$ cat src/rtl/x_uart_rx.sv
// x_uart_rx: 8N1 asynchronous serial receiver.
//   Bit period P = p_clk_hz/p_baud + 1 clock cycles, half period H = P/2.
//   The line passes through a 2-flop synchroniser; the start bit is confirmed
//   at mid-bit and every data/stop bit is sampled one full period later.
//
// Ports:
//   i_clk        system clock, rising edge
//   i_rst_n      asynchronous active-low reset
//   i_rx         serial line, idle high, asynchronous to i_clk
//   o_data[7:0]  received byte (LSB first on the line)
//   o_valid      o_data holds an unconsumed byte
//   i_accept     consumer takes o_data when o_valid & i_accept
//   o_frame_err  one-cycle pulse: stop bit sampled low, byte discarded
//   o_overrun    one-cycle pulse: new byte overwrote an unaccepted byte
//
// Build option:
//   X_UART_RX_MAJORITY_EN  each start/data/stop decision is a 2-of-3 vote of
//                          rx_s at s-1, s, s+1, taken at s+1 (one cycle later).

module x_uart_rx #(
  parameter int p_clk_hz = 12000000,
  parameter int p_baud   = 115200
) (
  input  logic       i_clk,
  input  logic       i_rst_n,
  input  logic       i_rx,
  output logic [7:0] o_data,
  output logic       o_valid,
  input  logic       i_accept,
  output logic       o_frame_err,
  output logic       o_overrun
);

  localparam int unsigned P  = (p_clk_hz / p_baud) + 1;
  localparam int unsigned H  = P / 2;
  localparam int unsigned TW = $clog2(P);

  localparam logic [TW-1:0] T_LAST = TW'(P - 1);
`ifdef X_UART_RX_MAJORITY_EN
  // Start decision moves one cycle later; the timer is cleared at the start
  // decision, so every later sample point shifts by the same cycle.
  localparam logic [TW-1:0] T_START = TW'(H);
`else
  localparam logic [TW-1:0] T_START = TW'(H - 1);
`endif

  typedef enum logic [1:0] {
    IDLE,
    START,
    DATA,
    STOP
  } state_t;

  state_t          state, state_d;
  logic [TW-1:0]   timer, timer_d;
  logic [2:0]      bit_idx, bit_idx_d;
  logic [7:0]      shift, shift_d;
  logic            rx_meta, rx_s;
  logic            bit_val;
  logic            stop_ok, stop_bad;

  // Two-flop synchroniser, idle-high reset value.
  always_ff @(posedge i_clk or negedge i_rst_n) begin
    if (!i_rst_n) begin
      rx_meta <= 1'b1;
      rx_s    <= 1'b1;
    end else begin
      rx_meta <= i_rx;
      rx_s    <= rx_meta;
    end
  end

`ifdef X_UART_RX_MAJORITY_EN
  // hist[0] = rx_s one cycle ago, hist[1] = two cycles ago.
  logic [1:0] hist;

  always_ff @(posedge i_clk or negedge i_rst_n) begin
    if (!i_rst_n) begin
      hist <= '1;
    end else begin
      hist <= {hist[0], rx_s};
    end
  end

  assign bit_val = (rx_s & hist[0]) | (rx_s & hist[1]) | (hist[0] & hist[1]);
`else
  assign bit_val = rx_s;
`endif

  // FSM state register
  always_ff @(posedge i_clk or negedge i_rst_n) begin
    if (!i_rst_n) begin
      state <= IDLE;
    end else begin
      state <= state_d;
    end
  end

  // Next-state, timer, shift and completion strobes
  always_comb begin
    state_d   = state;
    timer_d   = timer;
    bit_idx_d = bit_idx;
    shift_d   = shift;
    stop_ok   = 1'b0;
    stop_bad  = 1'b0;
    unique case (state)
      IDLE: begin
        timer_d = '0;
        if (!rx_s) begin
          state_d = START;
        end
      end
      START: begin
        if (timer == T_START) begin
          timer_d   = '0;
          bit_idx_d = '0;
          state_d   = bit_val ? IDLE : DATA;
        end else begin
          timer_d = timer + TW'(1);
        end
      end
      DATA: begin
        if (timer == T_LAST) begin
          timer_d   = '0;
          shift_d   = {bit_val, shift[7:1]};
          bit_idx_d = bit_idx + 3'd1;
          if (bit_idx == 3'd7) begin
            state_d = STOP;
          end
        end else begin
          timer_d = timer + TW'(1);
        end
      end
      STOP: begin
        if (timer == T_LAST) begin
          timer_d  = '0;
          state_d  = IDLE;
          stop_ok  = bit_val;
          stop_bad = ~bit_val;
        end else begin
          timer_d = timer + TW'(1);
        end
      end
      default: begin
        timer_d = '0;
        state_d = IDLE;
      end
    endcase
  end

  // Datapath and registered outputs
  always_ff @(posedge i_clk or negedge i_rst_n) begin
    if (!i_rst_n) begin
      timer       <= '0;
      bit_idx     <= '0;
      shift       <= '0;
      o_data      <= '0;
      o_valid     <= 1'b0;
      o_frame_err <= 1'b0;
      o_overrun   <= 1'b0;
    end else begin
      timer       <= timer_d;
      bit_idx     <= bit_idx_d;
      shift       <= shift_d;
      o_frame_err <= stop_bad;
      o_overrun   <= stop_ok & o_valid & ~i_accept;
      if (stop_ok) begin
        // A completion coinciding with an accept simply replaces the byte.
        o_data  <= shift;
        o_valid <= 1'b1;
      end else if (o_valid && i_accept) begin
        o_valid <= 1'b0;
      end
    end
  end

endmodule

$ cat config.mk
export PLATFORM = asap7
export DESIGN_NAME = x_uart_rx
export DESIGN_NICKNAME = d
export VERILOG_FILES = /design/src/rtl/x_uart_rx.sv
export SDC_FILE = /design/constraint.sdc
export NUM_CORES = 1
export LEC_CHECK = 0
export BUFFER_PORTS_ARGS = -buffer_cell BUFx2_ASAP7_75t_R
export CAP_MARGIN = 30
export CORE_ASPECT_RATIO = 2
export CORE_MARGIN = 1.5
export CORE_UTILIZATION = 35
export CORNER = BC
export CTS_BUF_LIST = BUFx4_ASAP7_75t_R BUFx8_ASAP7_75t_R
export DETAILED_ROUTE_END_ITERATION = 10
export HOLD_SLACK_MARGIN = 15.0
export SLEW_MARGIN = 20
export SYNTH_ARGS = -nofsm -noshare
export SYNTH_HDL_FRONTEND = slang
export SYNTH_SLANG_ARGS = --single-unit
$ cat constraint.sdc
# times in ps, capacitances in fF
create_clock -name i_clk -period 180 [get_ports i_clk]
set_input_delay 9 -clock i_clk [delete_from_list [all_inputs] [get_ports i_clk]]
set_output_delay 9 -clock i_clk [all_outputs]
set_load 2 [all_outputs]
==> results of run 1 <==
[synth_stat cells (all sizes together)]
| master | instances | area share |
|---|---|---|
| AO21 | 3 | 0.011 |
| OA22 | 1 | 0.0060 |
| AND2 | 3 | 0.016 |
| AO31 | 1 | 0.0096 |
| XOR2 | 1 | 0.0066 |
| OR5 | 1 | 0.0048 |
| XNOR2 | 1 | 0.0066 |
| DFFASRHQN | 33 | 0.52 |
| INV | 35 | 0.064 |
| OA211 | 2 | 0.0096 |
| AO32 | 2 | 0.0096 |
| OR3 | 5 | 0.018 |
| OAI21 | 2 | 0.0096 |
| AND4 | 13 | 0.055 |
| AOI21 | 9 | 0.043 |
| AND3 | 7 | 0.028 |
| OR4 | 14 | 0.059 |
| BUF | 11 | 0.037 |
| OR2 | 2 | 0.0072 |
| AND5 | 2 | 0.0096 |
| OA31 | 1 | 0.0090 |
| OA21 | 10 | 0.042 |
| NAND2 | 5 | 0.018 |
| NOR2 | 1 | 0.0036 |
| TIEHI | 1 | 0.0018 |
[state kept, by name, summed over array words and instances, names as in the netlist]
register     count
o_data           8
shift            8
timer            7
bit_idx          3
state            2
bit_val          1
o_frame_err      1
o_overrun        1
o_valid          1
rx_meta          1
[cells in the final DEF, fill, tap and decap left out]
| cell type | n |
|---|---|
| BUFx3_ASAP7_75t_R | 20 |
| AND2x2_ASAP7_75t_R | 1 |
| OAI21x1_ASAP7_75t_R | 2 |
| AND2x4_ASAP7_75t_R | 2 |
| AND3x1_ASAP7_75t_R | 3 |
| BUFx4_ASAP7_75t_R | 6 |
| BUFx2_ASAP7_75t_R | 28 |
| OR3x2_ASAP7_75t_R | 1 |
| INVx2_ASAP7_75t_R | 2 |
| AND4x2_ASAP7_75t_R | 1 |
| XOR2x2_ASAP7_75t_R | 1 |
| NOR2x1_ASAP7_75t_R | 1 |
| OA31x2_ASAP7_75t_R | 1 |
| OR4x1_ASAP7_75t_R | 14 |
| OA22x2_ASAP7_75t_R | 1 |
| BUFx8_ASAP7_75t_R | 1 |
| INVx1_ASAP7_75t_R | 33 |
| INVx3_ASAP7_75t_R | 1 |
| AND4x1_ASAP7_75t_R | 12 |
| TIEHIx1_ASAP7_75t_R | 33 |
| NAND2x1_ASAP7_75t_R | 5 |
| XNOR2x2_ASAP7_75t_R | 1 |
| AOI21x1_ASAP7_75t_R | 9 |
| OA211x2_ASAP7_75t_R | 2 |
| DFFASRHQNx1_ASAP7_75t_R | 33 |
| AO32x1_ASAP7_75t_R | 2 |
| OR3x1_ASAP7_75t_R | 4 |
| AO31x2_ASAP7_75t_R | 1 |
| OR2x2_ASAP7_75t_R | 2 |
| BUFx6f_ASAP7_75t_R | 2 |
| AND3x2_ASAP7_75t_R | 4 |
| OR5x1_ASAP7_75t_R | 1 |
| OA21x2_ASAP7_75t_R | 10 |
| AO21x1_ASAP7_75t_R | 3 |
| AND5x1_ASAP7_75t_R | 2 |
[final cells by class]
class                           count  area share
Clock inverter                      1     0.00226
Tap cell                           86      0.0778
Tie cell                           33      0.0448
Sequential cell                    33       0.388
Timing Repair Buffer               50       0.127
Inverter                           35      0.0484
Clock buffer                        7      0.0244
Multi-Input combinational cell     86       0.288
[routing by layer]
layer	part of all wire	up-vias	GRT usage	wire length, microns
M1	-	688	-	-
M2	0.31	1018	0.0804	158
M3	0.60	70	0.121	303
M4	0.052	10	0.0145	26
M5	0.032	0	0.0206	16
M6	0	0	0	0
M7	0	-	0	0
[critical path: cells and delay by family, from the launching register on]
kind            cells  cell delay (ps)
simple gates        2               57
compound gates      2               52
flops               1               54
[timing repair]
item / CTS / global route
setup endpoints to repair: 0 / 19
resized for setup: 0 / 3
setup buffers: 0 / 3
hold buffers: 13 / 0
endpoints found under the hold margin: 36 / 0
[logic make-up (layout without fill, tap and decap cells)]
| family | count (synthesis) | in the layout | synth area share |
|---|---|---|---|
| AO/OA/AOI/OAI | 31 | 31 | 0.150 |
| other | 1 | 33 | 0.00181 |
| flip-flops | 33 | 33 | 0.516 |
| XOR/XNOR | 2 | 2 | 0.0132 |
| buffers and inverters | 46 | 93 | 0.100 |
| AND/OR/NAND/NOR | 53 | 53 | 0.218 |
[metrics by stage]
stage | power (W) | cell area [sq um] | cells | worst slack (ps) | TNS [ps]
detailed placement | 0.000184 | 30.0 | 306 | 3.35 | 0
CTS | 0.000391 | 31.9 | 327 | 0.304 | 0
global route | 0.000401 | 32.2 | 331 | -0.843 | -0.843
global placement | 0.000184 | 30.0 | 306 | 3.24 | 0
floorplan | 0.000176 | 25.6 | 198 | -2.03 | -2.03
finish | 0.000386 | 32.2 | 331 | 1.80 | 0
[worst paths after layout]
| kind | start | to | slack (ps) | cells past startpoint |
|---|---|---|---|---|
| min in group i_clk | i_accept | o_overrun$_DFF_PN0_ | 21 | 6 |
| max | timer[4]$_DFF_PN0_ | state[1]$_DFFE_PN0P_ | 2 | 4 |
| max reg2reg | timer[4]$_DFF_PN0_ | state[1]$_DFFE_PN0P_ | 2 | 4 |
| min reg2reg | rx_meta$_DFF_PN1_ | bit_val$_DFF_PN1_ | 31 | 1 |
| max in group asynchronous | i_rst_n | rx_meta$_DFF_PN1_ | 132 | 5 |
| min | i_rst_n | o_data[4]$_DFFE_PN0P_ | 16 | 5 |
[report_power, final]
part           internal [W]  switching [W]  leakage, nW
Clock              0.000107      0.0000924        0.658
Combinational    0.00000760      0.0000160         12.7
Sequential         0.000162    0.000000883         3.41
Total              0.000276       0.000109         16.8
==> results summary, run 1 <==
The flow ran to the end, and the final reports show no timing, DRC or antenna violations. The element type at the critical path end is a flip-flop. Counting flops and latches in the post-synthesis netlist gives 33. Summed over all cells, the static leakage comes to around 17 nW. The clock buffer count from CTS is 5.

Dividing the detail-routed via count by the number of cells gives between 5 and 6. The most frequent cell on the critical path is OR4x1_ASAP7_75t_R. The utilization of the core after routing came out at 0.476. The worst hold slack came out at roughly 16 ps. The number of DRC violations after detailed-routing iteration 0 is 36. For this block, the routed nets add up to approximately 500 microns of wire.

The first global-routing pass estimated 805 microns of wire. In the global route stage, overall resource usage came out at 0.0495. In the routed design, unresolved DRC markers number 0. The slowest stage of the critical path is the DFFASRHQNx1_ASAP7_75t_R cell.

The number of inserted diodes came out at 0. After detailed routing, the average wire length per cell comes to 1.52 microns. The worst-margin pin slew came out at between 50 and 60 ps. The count of warnings emitted by yosys came out at 1.

Setup repair after global routing could not meet its margin everywhere. The required time of the critical path is about 210 ps. The highest fanout seen on the critical path is 7.

The power density of the placed cells came out at 12000 nW/um^2. Max-cap violations in this run came to 0. The final critical-path required period came out at 178 ps.

For this run, the register share of the synthesized area comes to 0.516. The die is between 10 and 15 microns tall. IR analysis of the VDD net gives a maximum drop of 12.4 mV.

The count of standard-cell rows came out at 43. The hold violation total from the final report was 0. The die covers 131 sq um. The number of primary I/O pins is 15.

The initial cell density of the core came out at 0.358. The count of input and output buffers is 14. Measured against its own limit, the worst slew margin works out to 0.825. The cell sitting at the root of the clock tree is a BUFx4_ASAP7_75t_R. The peak per-stage delay on the critical path is 54 ps. The synthesis-to-layout area growth came out at 33.0%. After floorplanning, the core was sized to cover around 68 sq um. The worst min-delay path class is in -> async. The TritonCTS clock tree is built. In the finished design, the share of the clock period the worst path needs comes to 0.990.

The remaining antenna violation count came out at 0. The netlist uses 30 different library cells. The level count of the clock H-tree is 2.

After synthesis the cells add up to 24.2 sq um. The routed via count is 1786. The number of filler cells placed in the layout is about 410. The floorplan step set the die width to between 8 and 9 microns. STA classifies the critical path startpoint as a flip-flop.

The multi-input combinational cells in the finished layout cover a total of 9.27 sq um. Before antenna repair, the detailed router went through 2 iterations. Entering global routing, the biggest net connects 21 pins. The number of setup violations in the final report came out at 0. The ratio of cells with drive above 1 in the final layout came out at 0.359. On the final layout, the worst clock skew is 2.43 ps. The cell count after synthesis is 166. Data on the critical path arrives at its endpoint at approximately 210 ps. The register area came out at 12.5 sq um. The clock-pin transition on the worst setup and hold timing paths came out at 15 ps. The signal on the critical path passes through OR4x1 -> OR4x1 -> OA211x2 -> OAI21x1.

The final estimated routing congestion in global placement is 0.505. The leftover overflow at the end of global routing came out at 0. The TritonCTS sink count came out at 33. For this run, the top clock speed supported by timing is 5610 MHz. For the worst-skew pair, the clock arrives at the later sink with an insertion delay of 41 ps. The post-synthesis area per instance is approximately 0.15 sq um.

The via count of the first global-routing pass is 1756. The half-perimeter wire length of the detailed placement result came out at 371 microns. The final count of pins violating max slew is 0.

The kind of critical path is reg -> reg. The buffer depth of the longest clock path came out at 2. The final net count came out at approximately 250.
No activity file was read; power rests on OpenSTA's default activity.
==> inputs of run 2 (changes only) <==
--- a/config.mk
+++ b/config.mk
@@ -6,4 +6,5 @@
 export NUM_CORES = 1
 export LEC_CHECK = 0
+export ABC_AREA = 1
 export BUFFER_PORTS_ARGS = -buffer_cell BUFx2_ASAP7_75t_R
 export CAP_MARGIN = 30
--- a/constraint.sdc
+++ b/constraint.sdc
@@ -3,3 +3,3 @@
 set_input_delay 9 -clock i_clk [delete_from_list [all_inputs] [get_ports i_clk]]
 set_output_delay 9 -clock i_clk [all_outputs]
-set_load 2 [all_outputs]
+set_load 0.5 [all_outputs]
==> run 2 against run 1 <==
Against the previous run: count of clock-buffer cells in the layout unchanged; register-to-register slack improved by 5 ps; die area increased by 2.3%.
==> results summary, run 2 <==
The worst hold path belongs to the class in -> reg. The hold violation total from the final report is 0 (unchanged). The sequential cell area fraction in the yosys report is 0.500 (-0.0160). The relative slew slack is 0.669 (-0.156). The final count of pins violating max slew came out at 0 (unchanged). The aggregate global-route resource usage is 0.0457 (-0.00382). The first-pass GRT wire length was 762 microns (-5.3%). The worst setup path is launched from a flip-flop.

The post-synthesis instance area is 25.0 sq um (+3.2%). The via count of the first global-routing pass came out at 1689 (-3.8%). The highest fanout seen on the critical path is 4 (-3). The leftover overflow at the end of global routing was 0 (unchanged). The post-detailed-placement cell area was 31.1 sq um (+3.6%). The post-synthesis area per instance is 0.148 sq um (+1.4%). The chip width is 8.98 microns (+1.0%). The maximum clock skew at final layout came out at 1.96 ps (-0.466 ps). The slowest stage cell on the critical path is DFFASRHQNx1_ASAP7_75t_R.

The pre-CTS setup slack came out at 5.67 ps (+2.31 ps). The buffer depth of the longest clock path came out at 2 (unchanged). Setup repair after global routing left no endpoint under its margin. The area share of the leading cell type in the synthesized netlist came out at 0.500 (-0.0160). The critical path in this run is classified as reg -> reg. Sorting the synthesized cells by area gives the leading types as DFFASRHQNx1_ASAP7_75t_R 50%, NOR2x1_ASAP7_75t_R 7.3%, NAND2x1_ASAP7_75t_R 5.6%, INVx1_ASAP7_75t_R 5.1%, AO21x1_ASAP7_75t_R 3.8%.

The static power due to leakage is 18.0 nW (+7.3%). The max-capacitance violation count is 0 (unchanged). The area of the core region was 69.0 sq um (+1.9%).

The worst-margin pin slew is 106 ps (+49.8 ps). The library cell with the highest instance count after synthesis is DFFASRHQNx1_ASAP7_75t_R. The main flop type after synthesis is DFFASRHQNx1_ASAP7_75t_R. Leaving out fill and tap cells, the most frequent cells in the layout are 33 x DFFASRHQNx1_ASAP7_75t_R, 33 x TIEHIx1_ASAP7_75t_R, 29 x INVx1_ASAP7_75t_R, 29 x BUFx2_ASAP7_75t_R, 20 x NOR2x1_ASAP7_75t_R. The flow ran to the end, and the final reports show no timing, DRC or antenna violations. The clock buffer count from CTS is 5 (unchanged). The count of input and output buffers is 14 (unchanged). The count of warnings emitted by yosys came out at 1 (unchanged). The biggest area consumer among synthesized cells is DFFASRHQNx1_ASAP7_75t_R.

The critical path arrival is 201 ps (-5 ps). The final estimated routing congestion in global placement is 0.503 (-0.47%). The initial cell density of the core is 0.363 (+0.00471). The maximum resistive drop on vdd came out at 3.20 mV (-74%). The number of vias per cell after detailed routing came out at 4.66 (-14%).

The worst setup slack after layout was 6.60 ps (+4.79 ps). The post-route DRC violation count is 0 (unchanged). The element type at the critical path end is a flip-flop.

The TritonCTS sink count is 33 (unchanged). TritonCTS built the clock tree. The peak per-stage delay on the critical path came to 55 ps (about the same).

The number of setup violations in the final report was 0 (unchanged). In the synthesized netlist, the cells that appear most often are 33 x DFFASRHQNx1_ASAP7_75t_R, 29 x INVx1_ASAP7_75t_R, 21 x NOR2x1_ASAP7_75t_R. The overall die area came out at 134 sq um (+2.3%). The overall routed net length is 435 microns (-14%). The cell count after synthesis came to 169 (+1.8%). The number of primary I/O pins is 15 (unchanged). The power density of the placed cells came out at 11500 nW/um^2 (-4.2%). In this run the clock root is driven by a BUFx4_ASAP7_75t_R. The final clock period utilization by the worst path came to 0.963 (-0.0266). The total chip power is 0.000386 W (+0.12%).

The level count of the clock H-tree is 2 (unchanged). The accumulated negative setup slack is 0 ps (unchanged). The number of filler cells placed in the layout is 407 (-0.25%). The buffer and inverter count on the worst path is 2 (+2). The ratio of cells with drive above 1 in the final layout is 0.331 (-0.0284). The clock-pin transition on the worst setup and hold timing paths is 15 ps (about the same). The maximum achievable frequency came out at 5770 MHz (+2.8%).

The routed via count is 1598 (-11%). The area of all placed cells without fillers came to 33.7 sq um (+4.6%). The cell that appears most often on the critical path is INVx1_ASAP7_75t_R. The final critical-path required period came out at 173 ps (-4.79 ps). The kind of cell adding the most delay to the critical path is simple AND/OR/NAND/NOR gates. The count of standard-cell rows came to 43 (unchanged).

The largest registers in the layout are o_data x8, shift x8, timer x7. The mean routed wirelength per cell is 1.27 microns (-17%). The required time of the critical path came out at 207 ps (about the same).

The share of flip-flops with an asynchronous set or reset after synthesis came to 1.00 (unchanged). The number of DRC violations after detailed-routing iteration 0 came out at 18 (-50%). The final net count is 260 (+4.8%). The length of the first detailed-routing pass in iterations came out at 2 (unchanged). The signal on the critical path passes through INVx1 -> NOR3x1 -> NAND3x1 -> NAND2x1 -> INVx1 -> OAI21x1. The largest net degree at the start of global routing came out at 33 (+57%). The remaining antenna violation count is 0 (unchanged).

The die height is 15.0 microns (+1.3%). The clock network latency to the later pin of the worst-skew pair is 41 ps (about the same). The count of different cell masters after synthesis came to 25 (-17%). The number of flip-flops and latches in the synthesized netlist is 33 (unchanged). The number of inserted diodes came out at 0 (unchanged). From synthesis to final layout, the design area changed by 34.8%. The half-perimeter wire length of the detailed placement result is 331 microns (-11%).
[run 2: cell count changes after synthesis, moves of 4 or more]
| cell | change |
|---|---|
| AND3x1_ASAP7_75t_R | +7 |
| OR4x1_ASAP7_75t_R | -14 |
| OA21x2_ASAP7_75t_R | -7 |
| AND3x2_ASAP7_75t_R | -4 |
| AND4x1_ASAP7_75t_R | -13 |
| NAND2x1_ASAP7_75t_R | +11 |
| NAND3x1_ASAP7_75t_R | +6 |
| NOR2x1_ASAP7_75t_R | +20 |
| BUFx2_ASAP7_75t_R | -9 |
| OAI21x1_ASAP7_75t_R | +4 |
| INVx1_ASAP7_75t_R | -5 |
| OR3x1_ASAP7_75t_R | -5 |
| AO21x1_ASAP7_75t_R | +8 |
| NAND2x2_ASAP7_75t_R | +4 |
[run 2: cell type report]
type                       count  area, sq um  share of cell area
clock buffer                   7        0.787              0.0234
clock inverter                 1       0.0729             0.00216
inverter                      33         1.55              0.0458
multi-input combinational    100         10.8               0.320
sequential                    33         12.5               0.371
tap                           86         2.51              0.0744
tie                           33         1.44              0.0428
timing repair buffer          50         4.07               0.121
[run 2: stage by stage]
stage | cells | util | hold WS (ps)
2_1_floorplan | 201 | - | -16.8
3_3_place_gp | 315 | 0.451 | 10.3
3_5_place_dp | 315 | 0.451 | 10.1
4_1_cts | 338 | 0.480 | 15.8
5_1_grt | 343 | 0.489 | 17.4
6_report | 343 | 0.489 | 17.3
[run 2: tightest hold or removal path, stage by stage]
cell                delay, ps
BUFx2_ASAP7_75t_R          10
BUFx2_ASAP7_75t_R          11
BUFx2_ASAP7_75t_R          12
INVx1_ASAP7_75t_R           4
BUFx2_ASAP7_75t_R          13
AND3x1_ASAP7_75t_R         12
[run 2: kinds of logic after synthesis]
family,Yosys count,share of synthesized area
AOI/OAI and AO/OA,31,0.129
xor gates and xnor gates,3,0.0192
buffers and inverters,35,0.0723
DFF,33,0.500
other,1,0.00175
and+or+nand+nor,66,0.278
[run 2: final timing paths]
kind                       cells past startpoint                      to          startpoint  slack (ps)
max in group asynchronous                      7       bit_val$_DFF_PN1_             i_rst_n          80
min in group asynchronous                      7       rx_meta$_DFF_PN1_             i_rst_n          27
min                                            6     o_overrun$_DFF_PN0_            i_accept          17
min reg2reg                                    1       bit_val$_DFF_PN1_   rx_meta$_DFF_PN1_          32
max reg2reg                                    6  bit_idx[2]$_DFFE_PN0P_  timer[2]$_DFF_PN0_           7
max                                            6  bit_idx[2]$_DFFE_PN0P_  timer[2]$_DFF_PN0_           7
[run 2: timing repair]
action | CTS | global route
hold endpoints to repair | 36 | 0
gates resized for setup | 0 | 3
setup buffers | 0 | 5
endpoints found under the setup margin | 0 | 9
hold buffers | 15 | 0
[run 2: where the power goes]
group	switching [W]	internal (W)	total [W]
logic	0.0000154	0.00000756	0.0000229
registers	0.000000399	0.000162	0.000162
clock network	0.0000940	0.000107	0.000201
total	0.000110	0.000276	0.000386
[run 2: layer usage]
metal  up-vias  routed length [microns]  global-route usage
M7           -                        0                   0
M6           0                        0                   0
M5           0                       15              0.0201
M4          16                       13              0.0137
M3          27                      276               0.111
M2         892                      129              0.0729
M1         663                        -                   -
==> inputs of run 3 (changes only) <==
CELL_PAD_IN_SITES_DETAIL_PLACEMENT = 2   (was unset)
CELL_PAD_IN_SITES_GLOBAL_PLACEMENT = 2   (was unset)
PLACE_DENSITY_LB_ADDON = 0.1   (was unset)
==> run 3 against run 2 <==
Against the previous run: die area unchanged; combinational power about the same; non-clock buffer count decreased by 1; worst setup slack got worse by 3.2 ps; total power decreased by 5.9%.
==> results summary, run 3 (synthesis results as in run 2) <==
The number of vias per cell after detailed routing came out at 4.82 (+3.5%). The mean routed wirelength per cell is 1.58 microns (+25%). The count of standard-cell rows is 43 (unchanged). The clock-pin transition on the worst setup and hold timing paths came out at 16 ps (about the same). The area of all placed cells without fillers is 33.7 sq um (unchanged). The largest net degree at the start of global routing came out at 20 (-39%). The synthesis-to-layout area growth is 34.8% (unchanged). The post-route DRC violation count came to 0 (unchanged). The max-capacitance violation count is 0 (unchanged). The final clock period utilization by the worst path came out at 0.981 (+0.0179). The number of setup violations in the final report was 0 (unchanged). The maximum achievable frequency is 5660 MHz (-1.8%). The worst-margin pin slew is 49.7 ps (-56.0 ps). The hold violation total from the final report is 0 (unchanged). The remaining antenna violation count came out at 0 (unchanged).

The clock buffer count from CTS came out at 5 (unchanged). The power density of the placed cells is 10800 nW/um^2 (-5.9%). The initial cell density of the core was 0.363 (unchanged). The overall die area came out at 134 sq um (unchanged). The buffer and inverter count on the worst path came out at 2 (unchanged). The ratio of cells with drive above 1 in the final layout came out at 0.328 (-0.00261). The relative slew slack is 0.845 (+0.175). The static power due to leakage was 18.4 nW (+2.2%). The via count of the first global-routing pass came out at 1767 (+4.6%). The startpoint class of the critical path is a flip-flop. The clock network latency to the later pin of the worst-skew pair is 41 ps (about the same).

The total instance count after detailed placement is 316 (+0.32%). The final count of pins violating max slew is 0 (unchanged). The area of the core region came out at 69.0 sq um (unchanged). The peak per-stage delay on the critical path is 58 ps (+4 ps). The leftover overflow at the end of global routing is 0 (unchanged). The length of the first detailed-routing pass in iterations was 2 (unchanged).

The die height came out at 15.0 microns (unchanged). The TritonCTS clock tree is built. The tree is rooted in a BUFx4_ASAP7_75t_R. Leaving out fill and tap cells, the most frequent cells in the layout are 33 x DFFASRHQNx1_ASAP7_75t_R, 33 x TIEHIx1_ASAP7_75t_R, 28 x INVx1_ASAP7_75t_R.

The maximum clock skew at final layout came out at 2.17 ps (+0.209 ps). The critical path arrival was 205 ps (+4 ps). The chip width came out at 8.98 microns (unchanged).

The final critical-path required period is 177 ps (+3.21 ps). The number of inserted diodes is 0 (unchanged). The overall routed net length came out at 541 microns (+24%). The worst min-delay path class is in -> reg. The routed length on M4 came out at 15 microns (+15%). The maximum resistive drop on vdd came out at 2.85 mV (-11%). The count of input and output buffers came out at 14 (unchanged). Traced cell by cell, the critical path runs through NAND2x2 -> INVx3 -> NAND2x2 -> NOR2x2 -> NAND2x2 -> BUFx6f -> OA21x2.

The largest registers in the layout are o_data x8, shift x8, timer x7. The required time of the critical path came out at 208 ps (about the same). The final estimated routing congestion in global placement came out at 0.524 (+4.1%). The aggregate global-route resource usage came out at 0.0529 (+0.00721). The worst hold slack came to 17.3 ps (+0.0376 ps). Setup repair after global routing could not meet its margin everywhere. The number of filler cells placed in the layout came out at 479 (+18%). The number of primary I/O pins came out at 15 (unchanged). The level count of the clock H-tree was 2 (unchanged). The half-perimeter wire length of the detailed placement result is 429 microns (+30%). The TritonCTS sink count is 33 (unchanged).

The highest fanout seen on the critical path is 5 (+1). The total chip power is 0.000363 W (-5.9%). The worst setup path is captured at a flip-flop.

The wire length on M3 came out at 367 microns (+33%). The flow ran to the end, and the final reports show no timing, DRC or antenna violations. The count of non-filler cells in the finished layout came out at 342 (-0.29%). The final net count was 259 (-0.38%). The detailed-routing wirelength on M2 is 144 microns (+12%). Among all stages on the critical path, the largest delay is contributed by DFFASRHQNx1_ASAP7_75t_R. The kind of critical path is reg -> reg. In this design, the critical path's most frequently occurring cell is NAND2x2_ASAP7_75t_R. The number of DRC violations after detailed-routing iteration 0 is 13 (-5). The post-detailed-placement cell area came out at 31.3 sq um (+0.66%).

The routed via count is 1649 (+3.2%). The kind of cell adding the most delay to the critical path is simple AND/OR/NAND/NOR gates. The first-pass GRT wire length came out at 862 microns (+13%). The buffer depth of the longest clock path was 2 (unchanged).
## run 3: changes by cell type in the layout (fill, tap and decap cells not counted), sizes merged
cell  change
BUF       -2
INV       +1
## run 3: power breakdown
group          internal (W)   total, W  switching [W]
clock network     0.0000830   0.000178      0.0000953
logic            0.00000705  0.0000229      0.0000158
registers          0.000162   0.000162    0.000000488
## run 3: layout make-up
cell class / count / area [sq um] / area share
inverters: 33 / 1.56 / 0.0463
multi-input cells: 100 / 10.8 / 0.319
clock inverters: 2 / 0.117 / 0.00346
repair buffers: 49 / 4.20 / 0.125
flip-flops and latches: 33 / 12.5 / 0.371
tie cells: 33 / 1.44 / 0.0428
clock buffers: 6 / 0.612 / 0.0182
well taps: 86 / 2.51 / 0.0744
## run 3: worst register-to-register path, delay by kind of cell (launching register included)
family | cells | stage delay, ps
and+or+nand+nor | 4 | 62
buffers and inverters | 2 | 27
AOI/OAI and AO/OA | 1 | 16
DFF | 1 | 58
## run 3: final timing paths
check	from	cells after the start	to	slack, ps
worst max-delay path	timer[0]$_DFF_PN0_	7	shift[0]$_DFFE_PN0P_	3
worst min-delay path	i_accept	6	o_overrun$_DFF_PN0_	17
worst max register to register	timer[0]$_DFF_PN0_	7	shift[0]$_DFFE_PN0P_	3
worst min register to register	rx_meta$_DFF_PN1_	1	bit_val$_DFF_PN1_	31
max in group asynchronous	i_rst_n	5	rx_meta$_DFF_PN1_	129
min in group asynchronous	i_rst_n	5	o_data[1]$_DFFE_PN0P_	19
## run 3: repair_timing
| action | CTS | global route |
|---|---|---|
| hold endpoints to repair | 36 | 0 |
| gates resized for setup | 1 | 2 |
| hold buffers | 12 | 0 |
| setup endpoints to repair | 5 | 26 |
| pin swaps | 0 | 3 |
| setup buffers | 0 | 6 |
## run 3: metrics by stage
step           setup WS (ps)   util  TNS (ps)
2_1_floorplan          -1.93      -     -7.45
3_3_place_gp           -1.13  0.454     -2.65
3_5_place_dp           -3.14  0.454     -5.21
4_1_cts                0.120  0.478         0
5_1_grt                -2.70  0.489     -21.8
6_report                3.38  0.489         0
## run 3: layer usage
| layer | vias up | global-route usage | share of wire |
|---|---|---|---|
| M7 | - | 0 | 0 |
| M4 | 14 | 0.0121 | 0.028 |
| M1 | 661 | - | - |
| M3 | 42 | 0.144 | 0.68 |
| M5 | 0 | 0.0186 | 0.026 |
| M2 | 932 | 0.0736 | 0.27 |
| M6 | 0 | 0 | 0 |
